==> config.mk <==
export PLATFORM = asap7
export DESIGN_NAME = pll_phase_step_ctrl
export DESIGN_NICKNAME = d
export VERILOG_FILES = /design/src/rtl/pll_phase_pkg.sv /design/src/rtl/pll_phase_acc.sv /design/src/rtl/pll_phase_step_ctrl.sv
export SDC_FILE = /design/constraint.sdc
export NUM_CORES = 1
export LEC_CHECK = 0
export ABC_AREA = 1
export BUFFER_PORTS_ARGS = -buffer_cell BUFx4_ASAP7_75t_R
export CORE_ASPECT_RATIO = 0.7
export CORE_MARGIN = 0.5
export CORE_UTILIZATION = 40
export CORNER = TC
export CTS_BUF_LIST = BUFx8_ASAP7_75t_R
export CTS_CLUSTER_SIZE = 16
export DETAILED_ROUTE_END_ITERATION = 7
export HOLD_SLACK_MARGIN = 2.0
export SLEW_MARGIN = 20
export SYNTH_ARGS = -nofsm -noshare
export SYNTH_HDL_FRONTEND = slang
export SYNTH_SLANG_ARGS = --single-unit
export TNS_END_PERCENT = 1
==> constraint.sdc <==
# times in ps, capacitances in fF
create_clock -name scanclk -period 410 [get_ports scanclk]
set_input_delay 41 -clock scanclk [delete_from_list [all_inputs] [get_ports scanclk]]
set_output_delay 41 -clock scanclk [all_outputs]
set_load 1 [all_outputs]
==> src/rtl/pll_phase_pkg.sv <==
`default_nettype none
// +----------------------------------------------------------------------------+
// | Package  : pll_phase_pkg                                                   |
// | Purpose  : Shared types and constants for the PLL dynamic phase-shift      |
// |            sequencer: FSM state encoding, default widths, burst sizing.    |
// | Revision : 1.0  initial release                                            |
// +----------------------------------------------------------------------------+
package pll_phase_pkg;

  // Sequencer states; explicit 3-bit encoding
  typedef enum logic [2:0] {
    S_IDLE    = 3'd0,
    S_LOAD    = 3'd1,
    S_PULSE   = 3'd2,
    S_WAIT_LO = 3'd3,
    S_WAIT_HI = 3'd4,
    S_FIN     = 3'd5
  } phase_state_t;

  // Default configuration of the sequencer
  localparam int DEF_N_OUTCLK = 5;
  localparam int DEF_CNTSEL_W = 5;
  localparam int DEF_NSTEP_W  = 3;
  localparam int DEF_REQ_W    = 16;
  localparam int DEF_TMO_CYC  = 1024;

  // Output counter C<n> is addressed by cntsel = n + CNTSEL_BASE
  localparam int CNTSEL_BASE  = 0;

  // Largest number of steps the PLL accepts in one phase_en burst
  function automatic int max_burst(input int nstep_w);
    return (1 << nstep_w) - 1;
  endfunction

  // Width of a counter index; never narrower than one bit
  function automatic int sel_width(input int n);
    return (n > 1) ? $clog2(n) : 1;
  endfunction

endpackage
`default_nettype wire

==> src/rtl/pll_phase_acc.sv <==
`default_nettype none
// +----------------------------------------------------------------------------+
// | Module   : pll_phase_acc                                                   |
// | Purpose  : Bank of per-output signed phase accumulators. Each completed    |
// |            burst adds +/-magnitude to the addressed entry (wrap-around).   |
// |            A clear request zeroes every entry and wins over an add.        |
// | Revision : 1.0  initial release                                            |
// +----------------------------------------------------------------------------+
module pll_phase_acc
  import pll_phase_pkg::*;
#(
  parameter int N_OUTCLK = DEF_N_OUTCLK,
  parameter int SEL_W    = sel_width(DEF_N_OUTCLK),
  parameter int NSTEP_W  = DEF_NSTEP_W,
  parameter int ACC_W    = DEF_REQ_W + 4
) (
  input  logic               clk,
  input  logic               rst,
  input  logic               clr,
  input  logic               add_en,
  input  logic [SEL_W-1:0]   add_sel,
  input  logic               add_updn,
  input  logic [NSTEP_W-1:0] add_mag,
  input  logic [SEL_W-1:0]   rd_sel,
  output logic [ACC_W-1:0]   rd_val
);

  logic [ACC_W-1:0] acc_r [N_OUTCLK];
  logic [ACC_W-1:0] delta;

  // Later shifts count positive, earlier shifts negative (two's complement)
  assign delta = add_updn ? ACC_W'(add_mag) : (~ACC_W'(add_mag) + ACC_W'(1));

  // Accumulator update: reset/clear zero everything, otherwise add to one entry
  always_ff @(posedge clk or posedge rst) begin
    if (rst) begin
      for (int i = 0; i < N_OUTCLK; i++) acc_r[i] <= '0;
    end else if (clr) begin
      for (int i = 0; i < N_OUTCLK; i++) acc_r[i] <= '0;
    end else if (add_en) begin
      for (int i = 0; i < N_OUTCLK; i++) begin
        if (add_sel == SEL_W'(i)) acc_r[i] <= acc_r[i] + delta;
      end
    end
  end

  // Read mux; out-of-range indices read as zero
  always_comb begin
    rd_val = '0;
    for (int i = 0; i < N_OUTCLK; i++) begin
      if (rd_sel == SEL_W'(i)) rd_val = acc_r[i];
    end
  end

endmodule
`default_nettype wire

==> src/rtl/pll_phase_step_ctrl.sv <==
`default_nettype none
// +----------------------------------------------------------------------------+
// | Module   : pll_phase_step_ctrl                                             |
// | Purpose  : Dynamic phase-shift sequencer for fPLL/IOPLL reconfig pins.     |
// |            Takes signed step requests, splits them into bursts of at most  |
// |            2**NSTEP_W-1 steps, pulses phase_en and tracks phase_done, with |
// |            per-burst timeout and lock-loss abort.                          |
// |            Optional macro PLL_PHASE_ACC_EN adds per-output accumulators    |
// |            readable through acc_sel/acc_val, cleared by acc_clr.           |
// | Revision : 1.0  initial release                                            |
// +----------------------------------------------------------------------------+
module pll_phase_step_ctrl
  import pll_phase_pkg::*;
#(
  parameter  int N_OUTCLK = DEF_N_OUTCLK,
  parameter  int CNTSEL_W = DEF_CNTSEL_W,
  parameter  int NSTEP_W  = DEF_NSTEP_W,
  parameter  int REQ_W    = DEF_REQ_W,
  parameter  int TMO_CYC  = DEF_TMO_CYC,
  localparam int SEL_W    = sel_width(N_OUTCLK)
) (
  input  logic                    scanclk,
  input  logic                    rst,
  input  logic                    req_valid,
  output logic                    req_ready,
  input  logic [SEL_W-1:0]        req_sel,
  input  logic signed [REQ_W-1:0] req_steps,
  output logic                    busy,
  output logic                    done,
  output logic                    err,
  input  logic                    pll_locked,
  output logic                    phase_en,
  output logic                    updn,
  output logic [CNTSEL_W-1:0]     cntsel,
  output logic [NSTEP_W-1:0]      num_phase_shifts,
  input  logic                    phase_done
`ifdef PLL_PHASE_ACC_EN
  ,
  input  logic [SEL_W-1:0]        acc_sel,
  output logic [REQ_W+3:0]        acc_val,
  input  logic                    acc_clr
`endif
);

  localparam int                 TMO_W    = $clog2(TMO_CYC) + 1;
  localparam int                 MAXB     = max_burst(NSTEP_W);
  localparam logic [REQ_W-1:0]   MAXB_REQ = REQ_W'(MAXB);
  localparam logic [NSTEP_W-1:0] MAXB_N   = NSTEP_W'(MAXB);
  localparam logic [TMO_W-1:0]   TMO_LAST = TMO_W'(TMO_CYC - 1);

  phase_state_t       state;
  phase_state_t       state_nxt;

  logic               ready_init;
  logic [SEL_W-1:0]   sel_r;
  logic               updn_r;
  logic [NSTEP_W-1:0] nps_r;
  logic [REQ_W-1:0]   rem_r;
  logic [TMO_W-1:0]   tmo_r;
  logic               err_r;

  logic [REQ_W-1:0]   steps_u;
  logic [REQ_W-1:0]   steps_abs;
  logic               accept;
  logic               sel_bad;
  logic               steps_zero;
  logic               start_burst;
  logic               burst_ok;
  logic               tmo_hit;
  logic [NSTEP_W-1:0] chunk;

  // Magnitude is taken as an unsigned REQ_W value so the most negative request is legal
  assign steps_u     = req_steps;
  assign steps_abs   = steps_u[REQ_W-1] ? ((~steps_u) + REQ_W'(1)) : steps_u;
  assign steps_zero  = (steps_u == '0);
  assign sel_bad     = (32'(req_sel) >= 32'(N_OUTCLK));
  assign accept      = req_valid && req_ready;
  assign start_burst = accept && !sel_bad && !steps_zero && pll_locked;
  assign chunk       = (rem_r > MAXB_REQ) ? MAXB_N : rem_r[NSTEP_W-1:0];
  assign tmo_hit     = (tmo_r == TMO_LAST);
  // A burst counts as issued only when the PLL reports completion while still locked
  assign burst_ok    = (state == S_WAIT_HI) && phase_done && pll_locked;

  // State register
  always_ff @(posedge scanclk or posedge rst) begin
    if (rst) state <= S_IDLE;
    else     state <= state_nxt;
  end

  // Next-state logic; lock loss anywhere mid-request aborts to FIN
  always_comb begin
    state_nxt = state;
    case (state)
      S_IDLE: begin
        if (accept) state_nxt = start_burst ? S_LOAD : S_FIN;
      end
      S_LOAD:  state_nxt = S_PULSE;
      S_PULSE: state_nxt = S_WAIT_LO;
      S_WAIT_LO: begin
        if (!phase_done)  state_nxt = S_WAIT_HI;
        else if (tmo_hit) state_nxt = S_FIN;
      end
      S_WAIT_HI: begin
        if (phase_done)   state_nxt = (rem_r != '0) ? S_LOAD : S_FIN;
        else if (tmo_hit) state_nxt = S_FIN;
      end
      S_FIN:   state_nxt = S_IDLE;
      default: state_nxt = S_IDLE;
    endcase
    if ((state != S_IDLE) && (state != S_FIN) && !pll_locked) state_nxt = S_FIN;
  end

  // Output decode from state and held burst registers
  always_comb begin
    req_ready        = ready_init && (state == S_IDLE);
    busy             = (state != S_IDLE);
    done             = (state == S_FIN);
    err              = (state == S_FIN) && err_r;
    phase_en         = (state == S_PULSE) && pll_locked;
    updn             = updn_r;
    cntsel           = CNTSEL_W'(sel_r) + CNTSEL_W'(CNTSEL_BASE);
    num_phase_shifts = nps_r;
  end

  // Request datapath: latch request, size bursts, count remaining steps and timeout
  always_ff @(posedge scanclk or posedge rst) begin
    if (rst) begin
      ready_init <= 1'b0;
      sel_r      <= '0;
      updn_r     <= 1'b0;
      nps_r      <= '0;
      rem_r      <= '0;
      tmo_r      <= '0;
      err_r      <= 1'b0;
    end else begin
      ready_init <= 1'b1;
      case (state)
        S_IDLE: begin
          if (accept) begin
            err_r <= sel_bad || !pll_locked;
            tmo_r <= '0;
            if (start_burst) begin
              sel_r  <= req_sel;
              updn_r <= (req_steps > 0);
              rem_r  <= steps_abs;
            end
          end
        end
        S_LOAD:  nps_r <= chunk;
        S_PULSE: begin
          rem_r <= rem_r - REQ_W'(nps_r);
          tmo_r <= '0;
        end
        S_WAIT_LO, S_WAIT_HI: tmo_r <= tmo_r + TMO_W'(1);
        default: ;
      endcase
      // Any exit to FIN other than a clean final burst reports an error
      if ((state != S_IDLE) && (state != S_FIN) && (state_nxt == S_FIN))
        err_r <= !(burst_ok && (rem_r == '0));
    end
  end

`ifdef PLL_PHASE_ACC_EN
  pll_phase_acc #(
    .N_OUTCLK (N_OUTCLK),
    .SEL_W    (SEL_W),
    .NSTEP_W  (NSTEP_W),
    .ACC_W    (REQ_W + 4)
  ) u_acc (
    .clk      (scanclk),
    .rst      (rst),
    .clr      (acc_clr),
    .add_en   (burst_ok),
    .add_sel  (sel_r),
    .add_updn (updn_r),
    .add_mag  (nps_r),
    .rd_sel   (acc_sel),
    .rd_val   (acc_val)
  );
`endif

endmodule
`default_nettype wire

==> reports/results.tsv, run 1 <==
stage	metric	value	unit
pwr	clock power share	13.7	%
route	M2 WL	405	microns
global_route	largest net degree at the start of global routing	40	
floorplan	core area	114	sq um
pwr	register share of total power	32.0	%
synth	Synth top cells by count	56 x INVx1, 49 x NOR2x1, 43 x NAND2x1	
synth	Netlist cell types	37	
synth	Synth async-reset ratio	100	%
floorplan	Cell Rows	33	
clocking	post-CTS setup buffers	0	
place	GPL Wtd Cong	0.539	
route	DRC viols	0	
synth	FF+latch count, synth	39	
pwr	sw frac	43.8	%
timing	Least-Margin Pin Slew	119	ps
synth	top-area cell type share of the netlist area	31.9	%
setup_path	CP Max Fanout	17	
setup_path	Crit. End Element	output port	
synth	Synth area leaders	DFFASRHQNx1 32%, NOR2x1 9.2%, NAND2x1 8.1%	
pwr	share of total power in combinational logic	54.3	%
pwr	Internal Power	0.378	mW
route	1st-pass router iterations	2	
finish	fraction of layout cells with a size suffix above 1	24.8	%
route	initial drt markers	69	
clocking	Num CTS Buffers	5	
route	M3 WL	396	microns
route	DRT antenna net count	0	
clocking	worst skew pair latency	49	ps
clocking	CTS max path bufs	2	
timing	RSZ-0062 raised after global routing	no	
synth	cell taking the most area after synthesis	DFFASRHQNx1	
pwr	PnR Total Power	0.672	mW
setup_path	required time worst endpoint	369	ps
setup_path	CP Launch Type	flip-flop	
route	WL per Instance	1.72	microns
floorplan	initial core utilization	40.7	%
timing	minimum clock period	345	ps
clocking	root buf cell	BUFx8	
timing	final setup vio count	0	
floorplan	die height	10.0	microns
clocking	CTS resizes	0	
clocking	TritonCTS clock tree	done	
min_path	hold crit path type	primary input to flip-flop	
pwr	PwrDens	12400	nW/um^2
synth	cell with the most instances after synthesis	INVx1	
pwr	Switching Power	0.294	mW
place	HPWL Detailed	709	microns
synth	Post-Syn Area	46.4	sq um
timing	period utilisation layout	84.2	%
global_route	vias in the first global route	3106	
synth	syn avg cell area	0.122	sq um
setup_path	CP arrival	304	ps
finish	ant diodes	0	
global_route	wire length of the first global-routing pass	1470	microns
status	status	finished, final reports clean	
floorplan	die area	139	sq um
global_route	grt ovf	0	
synth	Synth Flop Type	DFFASRHQNx1	
synth	cell count after synthesis	379	
clocking	H-tree Lvls	2	
timing	Setup Skew	3.08	ps
finish	Filler Cell Count	630	
synth	register area share after synthesis	31.9	%
pwr	VDD IR-drop max	0.00250	V
timing	Slew headroom	63.0	%
place	IO Port Bufs	35	
global_route	GRT Total Usage	8.36	%
timing	final hold vios	0	
pwr	Leakage	38.0	nW
clocking	CTS clock-pin slew for the worst setup and hold paths	17	ps
setup_path	Setup Crit Path Kind	flip-flop to output port	
timing	FMAX	2.90	GHz
route	vias	3368	
timing	final setup TNS	0	ps
route	DR vias/cell	6.45	
finish	Syn-to-layout area delta	17.0	%
floorplan	Top Ports	38	
clocking	Clock Sinks	39	
finish	Nets	480	
timing	Slew Viols, Final	0	
route	Post-Route WL	896	microns
floorplan	Die X	13.9	microns
synth	yosys warns	1	
run	Max-Cap Viols	0	
route	M4 WL	80	microns
clocking	hold buffer count at cts	0	
## path summary, 6_finish.rpt
path	depth (start not counted)	to	slack, ps	startpoint
max	6	phase_en	65	state[0]
min	4	rem_r[13]	31	req_steps[13]
max reg2reg	9	rem_r[3]	87	state[2]
min reg2reg	1	tmo_r[5]	62	tmo_r[5]
max in group asynchronous	3	rem_r[12]	341	rst
min in group asynchronous	3	tmo_r[1]	39	rst
## metal layers
layer | share of wire [%] | GRT usage [%]
M2 | 45 | 21.9
M3 | 44 | 15.0
M4 | 8.9 | 2.62
M5 | 1.6 | 1.45
M6 | 0 | 0
M7 | 0 | 0
## power groups by stage
| stage | Clock (mW) | Combinational, mW | Sequential (mW) |
|---|---|---|---|
| after floorplan | 0 | 0.308 | 0.210 |
| after global placement | 0 | 0.362 | 0.216 |
| after detailed placement | 0 | 0.365 | 0.216 |
| after CTS | 0.0937 | 0.366 | 0.214 |
| after global routing | 0.0975 | 0.384 | 0.218 |
| final | 0.0921 | 0.365 | 0.215 |
## per-stage QoR
step / utilization, % / setup WS, ps / hold slack [ps] / cells / cell area (sq um)
3_3_place_gp: 46.6 / 85.1 / 62.2 / 514 / 53.1
5_1_grt: 47.6 / 55.1 / 33.7 / 522 / 54.3
2_1_floorplan: - / 121 / 56.1 / 419 / 48.2
4_1_cts: 47.6 / 65.0 / 32.6 / 522 / 54.3
6_report: 47.6 / 64.7 / 31.2 / 522 / 54.3
3_5_place_dp: 46.6 / 81.3 / 63.0 / 514 / 53.1
## flip-flops by register name, indices dropped and copies added (netlist names)
| name | flops |
|---|---|
| rem_r | 16 |
| ready_init | 1 |
| updn | 1 |
| num_phase_shifts | 3 |
| sel_r | 3 |
| state | 3 |
| tmo_r | 11 |
| err_r | 1 |
## final cells by class
class	instances	area [sq um]	area share, %
Multi-Input combinational cell	266	27.8	51.3
Sequential cell	39	14.8	27.2
Timing Repair Buffer	39	3.92	7.22
Inverter	62	2.81	5.18
Tap cell	66	1.92	3.54
Tie cell	42	1.84	3.38
Clock buffer	6	1.05	1.93
Clock inverter	2	0.131	0.242
## cell usage in the layout (no fill, tap or decap), types with 6 or more instances in the layout
| cell | Yosys | final |
|---|---|---|
| NOR2x1 | 49 | 49 |
| OA21x2 | 13 | 13 |
| OR3x1 | 7 | 7 |
| NAND2x1 | 43 | 43 |
| INVx2 | 5 | 6 |
| AND4x1 | 6 | 6 |
| AND2x2 | 21 | 21 |
| OAI21x1 | 15 | 15 |
| TIEHIx1 | 1 | 40 |
| INVx1 | 56 | 56 |
| BUFx8 | 0 | 6 |
| BUFx4 | 0 | 35 |
| AO21x1 | 28 | 28 |
| AND3x1 | 11 | 11 |
| DFFASRHQNx1 | 39 | 39 |
| AOI21x1 | 27 | 27 |
## worst max-delay path: stages, from the launching register on
cell and delay [ps]:
DFFASRHQNx1 70, INVx1 22, OR3x1 43, INVx1 20
BUFx3 43, AND2x2 31, BUFx4 23
## cell families (layout without fill, tap and decap cells)
kind of cell,Yosys count,after routing,share of synthesized area (%)
flops,39,39,31.9
simple gates,162,162,34.4
xor+xnor,10,10,3.46
fa+ha+maj,1,1,0.440
other cells,2,42,0.189
compound gates,93,93,21.6
buf+inv,72,109,7.98
(Power assumes the default switching activity.)
==> inputs of run 2 (changes only) <==
Clock period 410 ps to 310 ps, I/O delays scaled along.
==> run 2 against run 1 <==
  * Non-clock buffer count is 15 higher
  * Die area stayed put
  * Register-to-register slack worse by 76 ps
  * Sequential share of layout area is 0.73 points lower
  * Global-route usage is 0.16 points higher
  * Combinational power is 42% higher
  * Clock skew is 0.67 ps lower
  * Via count hardly changed
  * Critical path depth is 3 higher
  * Final area is 2.8% higher
==> reports/results.tsv, run 2 (synthesized netlist as in run 1, its figures left out) <==
stage	metric	value	unit	change
status	status	finished, final reports clean		
finish	ant diodes	0		unchanged
pwr	sw frac	43.1	%	-0.67 points
floorplan	Top Ports	38		unchanged
global_route	M3 Usage GRT	14.7	%	-0.27 points
timing	Slew headroom	58.5	%	-4.5 points
finish	final cell area excluding filler cells	55.8	sq um	+2.8%
global_route	GRT busiest layer	M2		
route	M3 WL	388	microns	-2.0%
setup_path	FF-to-FF path depth	9		unchanged
pwr	VDD IR-drop max	0.00429	V	+72%
clocking	Num CTS Buffers	5		unchanged
setup_path	Setup Crit Path Kind	flip-flop to flip-flop		
global_route	wire length of the first global-routing pass	1500	microns	+2.0%
setup_path	CP Max Fanout	19		+2
pwr	Switching Power	0.395	mW	+34%
run	Max-Cap Viols	0		unchanged
setup_path	max incr delay on CP	65	ps	-5 ps
finish	max FFs per register	16		unchanged
setup_path	critical path cell sequence	BUFx3 > AND3x2 > AND2x4 > NAND2x2 > NOR2x1 > AOI21x1 > BUFx6f > NAND2x1 > AND3x1		
route	WL per Instance	1.68	microns	-2.1%
place	Setup WS pre-CTS	14.0	ps	-67.3 ps
timing	period utilisation layout	96.4	%	
route	vias	3370		+0.059%
place	Area after DPL	54.2	sq um	+2.0%
setup_path	Crit. End Element	flip-flop		
clocking	CTS max path bufs	2		unchanged
finish	biggest regs	rem_r: 16 flops, tmo_r: 11 flops		
timing	final hold vios	0		unchanged
timing	Setup Skew	2.41	ps	-0.669 ps
timing	RSZ-0062 raised after global routing	no		
floorplan	Die X	13.9	microns	unchanged
floorplan	die height	10.0	microns	unchanged
setup_path	required time worst endpoint	341	ps	-28 ps
pwr	register share of total power	30.0	%	-2.0 points
pwr	Internal Power	0.521	mW	+38%
clocking	H-tree Lvls	2		unchanged
route	M4 WL	61	microns	-24%
pwr	PwrDens	16400	nW/um^2	+33%
global_route	M2 usage	23.5	%	+1.6 points
floorplan	die area	139	sq um	unchanged
route	1st-pass router iterations	3		+1
floorplan	initial core utilization	40.7	%	unchanged
finish	most common cell after layout, fill and taps aside	INVx1		
timing	Slew Viols, Final	0		unchanged
clocking	CTS clock-pin slew for the worst setup and hold paths	17	ps	about the same
clocking	root buf cell	BUFx8		
setup_path	reg2reg start	state[0]		
setup_path	reg2reg end	rem_r[6]		
floorplan	core area	114	sq um	unchanged
clocking	hold buffer count at cts	0		unchanged
place	GPL Wtd Cong	0.525		-2.7%
timing	final worst setup slack	11.1	ps	-53.6 ps
setup_path	CP Launch Type	flip-flop		
route	DR vias/cell	6.28		-2.7%
setup_path	critical path's slowest cell	DFFASRHQNx1		
finish	fraction of layout cells with a size suffix above 1	27.4	%	+2.6 points
setup_path	CP arrival	330	ps	+26 ps
global_route	grt ovf	0		unchanged
route	DRC viols	0		unchanged
finish	Most flops, register	rem_r		
finish	Nets	495		+3.1%
route	DRT antenna net count	0		unchanged
global_route	M4 global-route usage	1.99	%	-0.63 points
place	IO Port Bufs	35		unchanged
place	HPWL Detailed	721	microns	+1.8%
floorplan	Cell Rows	33		unchanged
route	M2 WL	436	microns	+7.7%
timing	final setup vio count	0		unchanged
timing	FMAX	3.35	GHz	
global_route	GRT Total Usage	8.52	%	+0.16 points
route	Post-Route WL	902	microns	+0.67%
clocking	Clock Sinks	39		unchanged
min_path	hold crit path type	primary input to async pin		
pwr	clock power share	13.5	%	-0.2 points
timing	minimum clock period	299	ps	
route	initial drt markers	47		-32%
finish	most frequent cells in the layout	56 x INVx1, 49 x NOR2x1, 43 x NAND2x1, 40 x TIEHIx1, 39 x DFFASRHQNx1		
clocking	worst skew pair latency	48	ps	about the same
global_route	largest net degree at the start of global routing	26		-35%
finish	Syn-to-layout area delta	20.2	%	
pwr	share of total power in combinational logic	56.5	%	+2.2 points
setup_path	R2R Setup Slk	11	ps	-76 ps
global_route	vias in the first global route	3151		+1.4%
timing	final setup TNS	0	ps	unchanged
clocking	TritonCTS clock tree	done		
pwr	Leakage	40.6	nW	+6.7%
timing	Least-Margin Pin Slew	133	ps	+14.4 ps
==> run 2: cell types whose count changed in the layout (fill, tap and decap cells not counted), sizes merged <==
cell | before | now
BUF | 45 | 60
==> run 2: layout make-up <==
type | count | area (sq um)
tie cells | 42 | 1.84
well taps | 66 | 1.92
inverters | 62 | 2.81
clock inverters | 2 | 0.131
fillers | 633 | 58.2
repair buffers | 54 | 5.41
flip-flops and latches | 39 | 14.8
clock buffers | 6 | 1.05
multi-input cells | 266 | 27.8
==> run 2: worst max path at each step <==
| stage | startpoint | to | depth (start not counted) |
|---|---|---|---|
| 3_3_place_gp | state[2] | rem_r[2] | 7 |
| 6_report | state[0] | rem_r[6] | 9 |
| 4_1_cts | state[0] | phase_en | 6 |
| 2_1_floorplan | rem_r[2] | rem_r[12] | 9 |
| 3_5_place_dp | state[2] | rem_r[2] | 7 |
| 5_1_grt | state[0] | rem_r[3] | 9 |
==> run 2: repair_timing <==
item / 4_1_cts / 5_1_grt
pin swaps: 0 / 0
resized for setup: 4 / 0
setup buffers: 3 / 1
setup endpoints to repair: 1 / 2
==> run 2: power by group through the flow <==
stage / clock [mW] / combinational [mW] / sequential (mW)
CTS: 0.126 / 0.515 / 0.275
finish: 0.123 / 0.517 / 0.275
global placement: 0 / 0.502 / 0.280
detailed placement: 0 / 0.505 / 0.280
floorplan: 0 / 0.408 / 0.277
global route: 0.131 / 0.543 / 0.279
==> run 2: per-stage QoR <==
stage | power (mW) | hold slack, ps | instances | util, %
final | 0.915 | 18.8 | 537 | 48.9
after global routing | 0.954 | 21.9 | 537 | 48.9
after CTS | 0.916 | 19.3 | 536 | 48.9
after detailed placement | 0.784 | 63.6 | 525 | 47.5
after global placement | 0.782 | 62.5 | 525 | 47.5
after floorplan | 0.685 | 46.1 | 419 | -
==> run 2: layer usage <==
metal | part of all wire [%] | vias to the layer above
M1 | - | 1349
M2 | 48 | 1863
M3 | 43 | 130
M4 | 6.8 | 28
M5 | 1.6 | 0
M6 | 0 | 0
M7 | 0 | -
==> run 2: worst max-delay path: cells and delay by family (launching register included) <==
family                 cells  cell delay, ps
buffers and inverters      2              57
and+or+nand+nor            6             130
DFF                        1              65
AOI/OAI and AO/OA          1              25
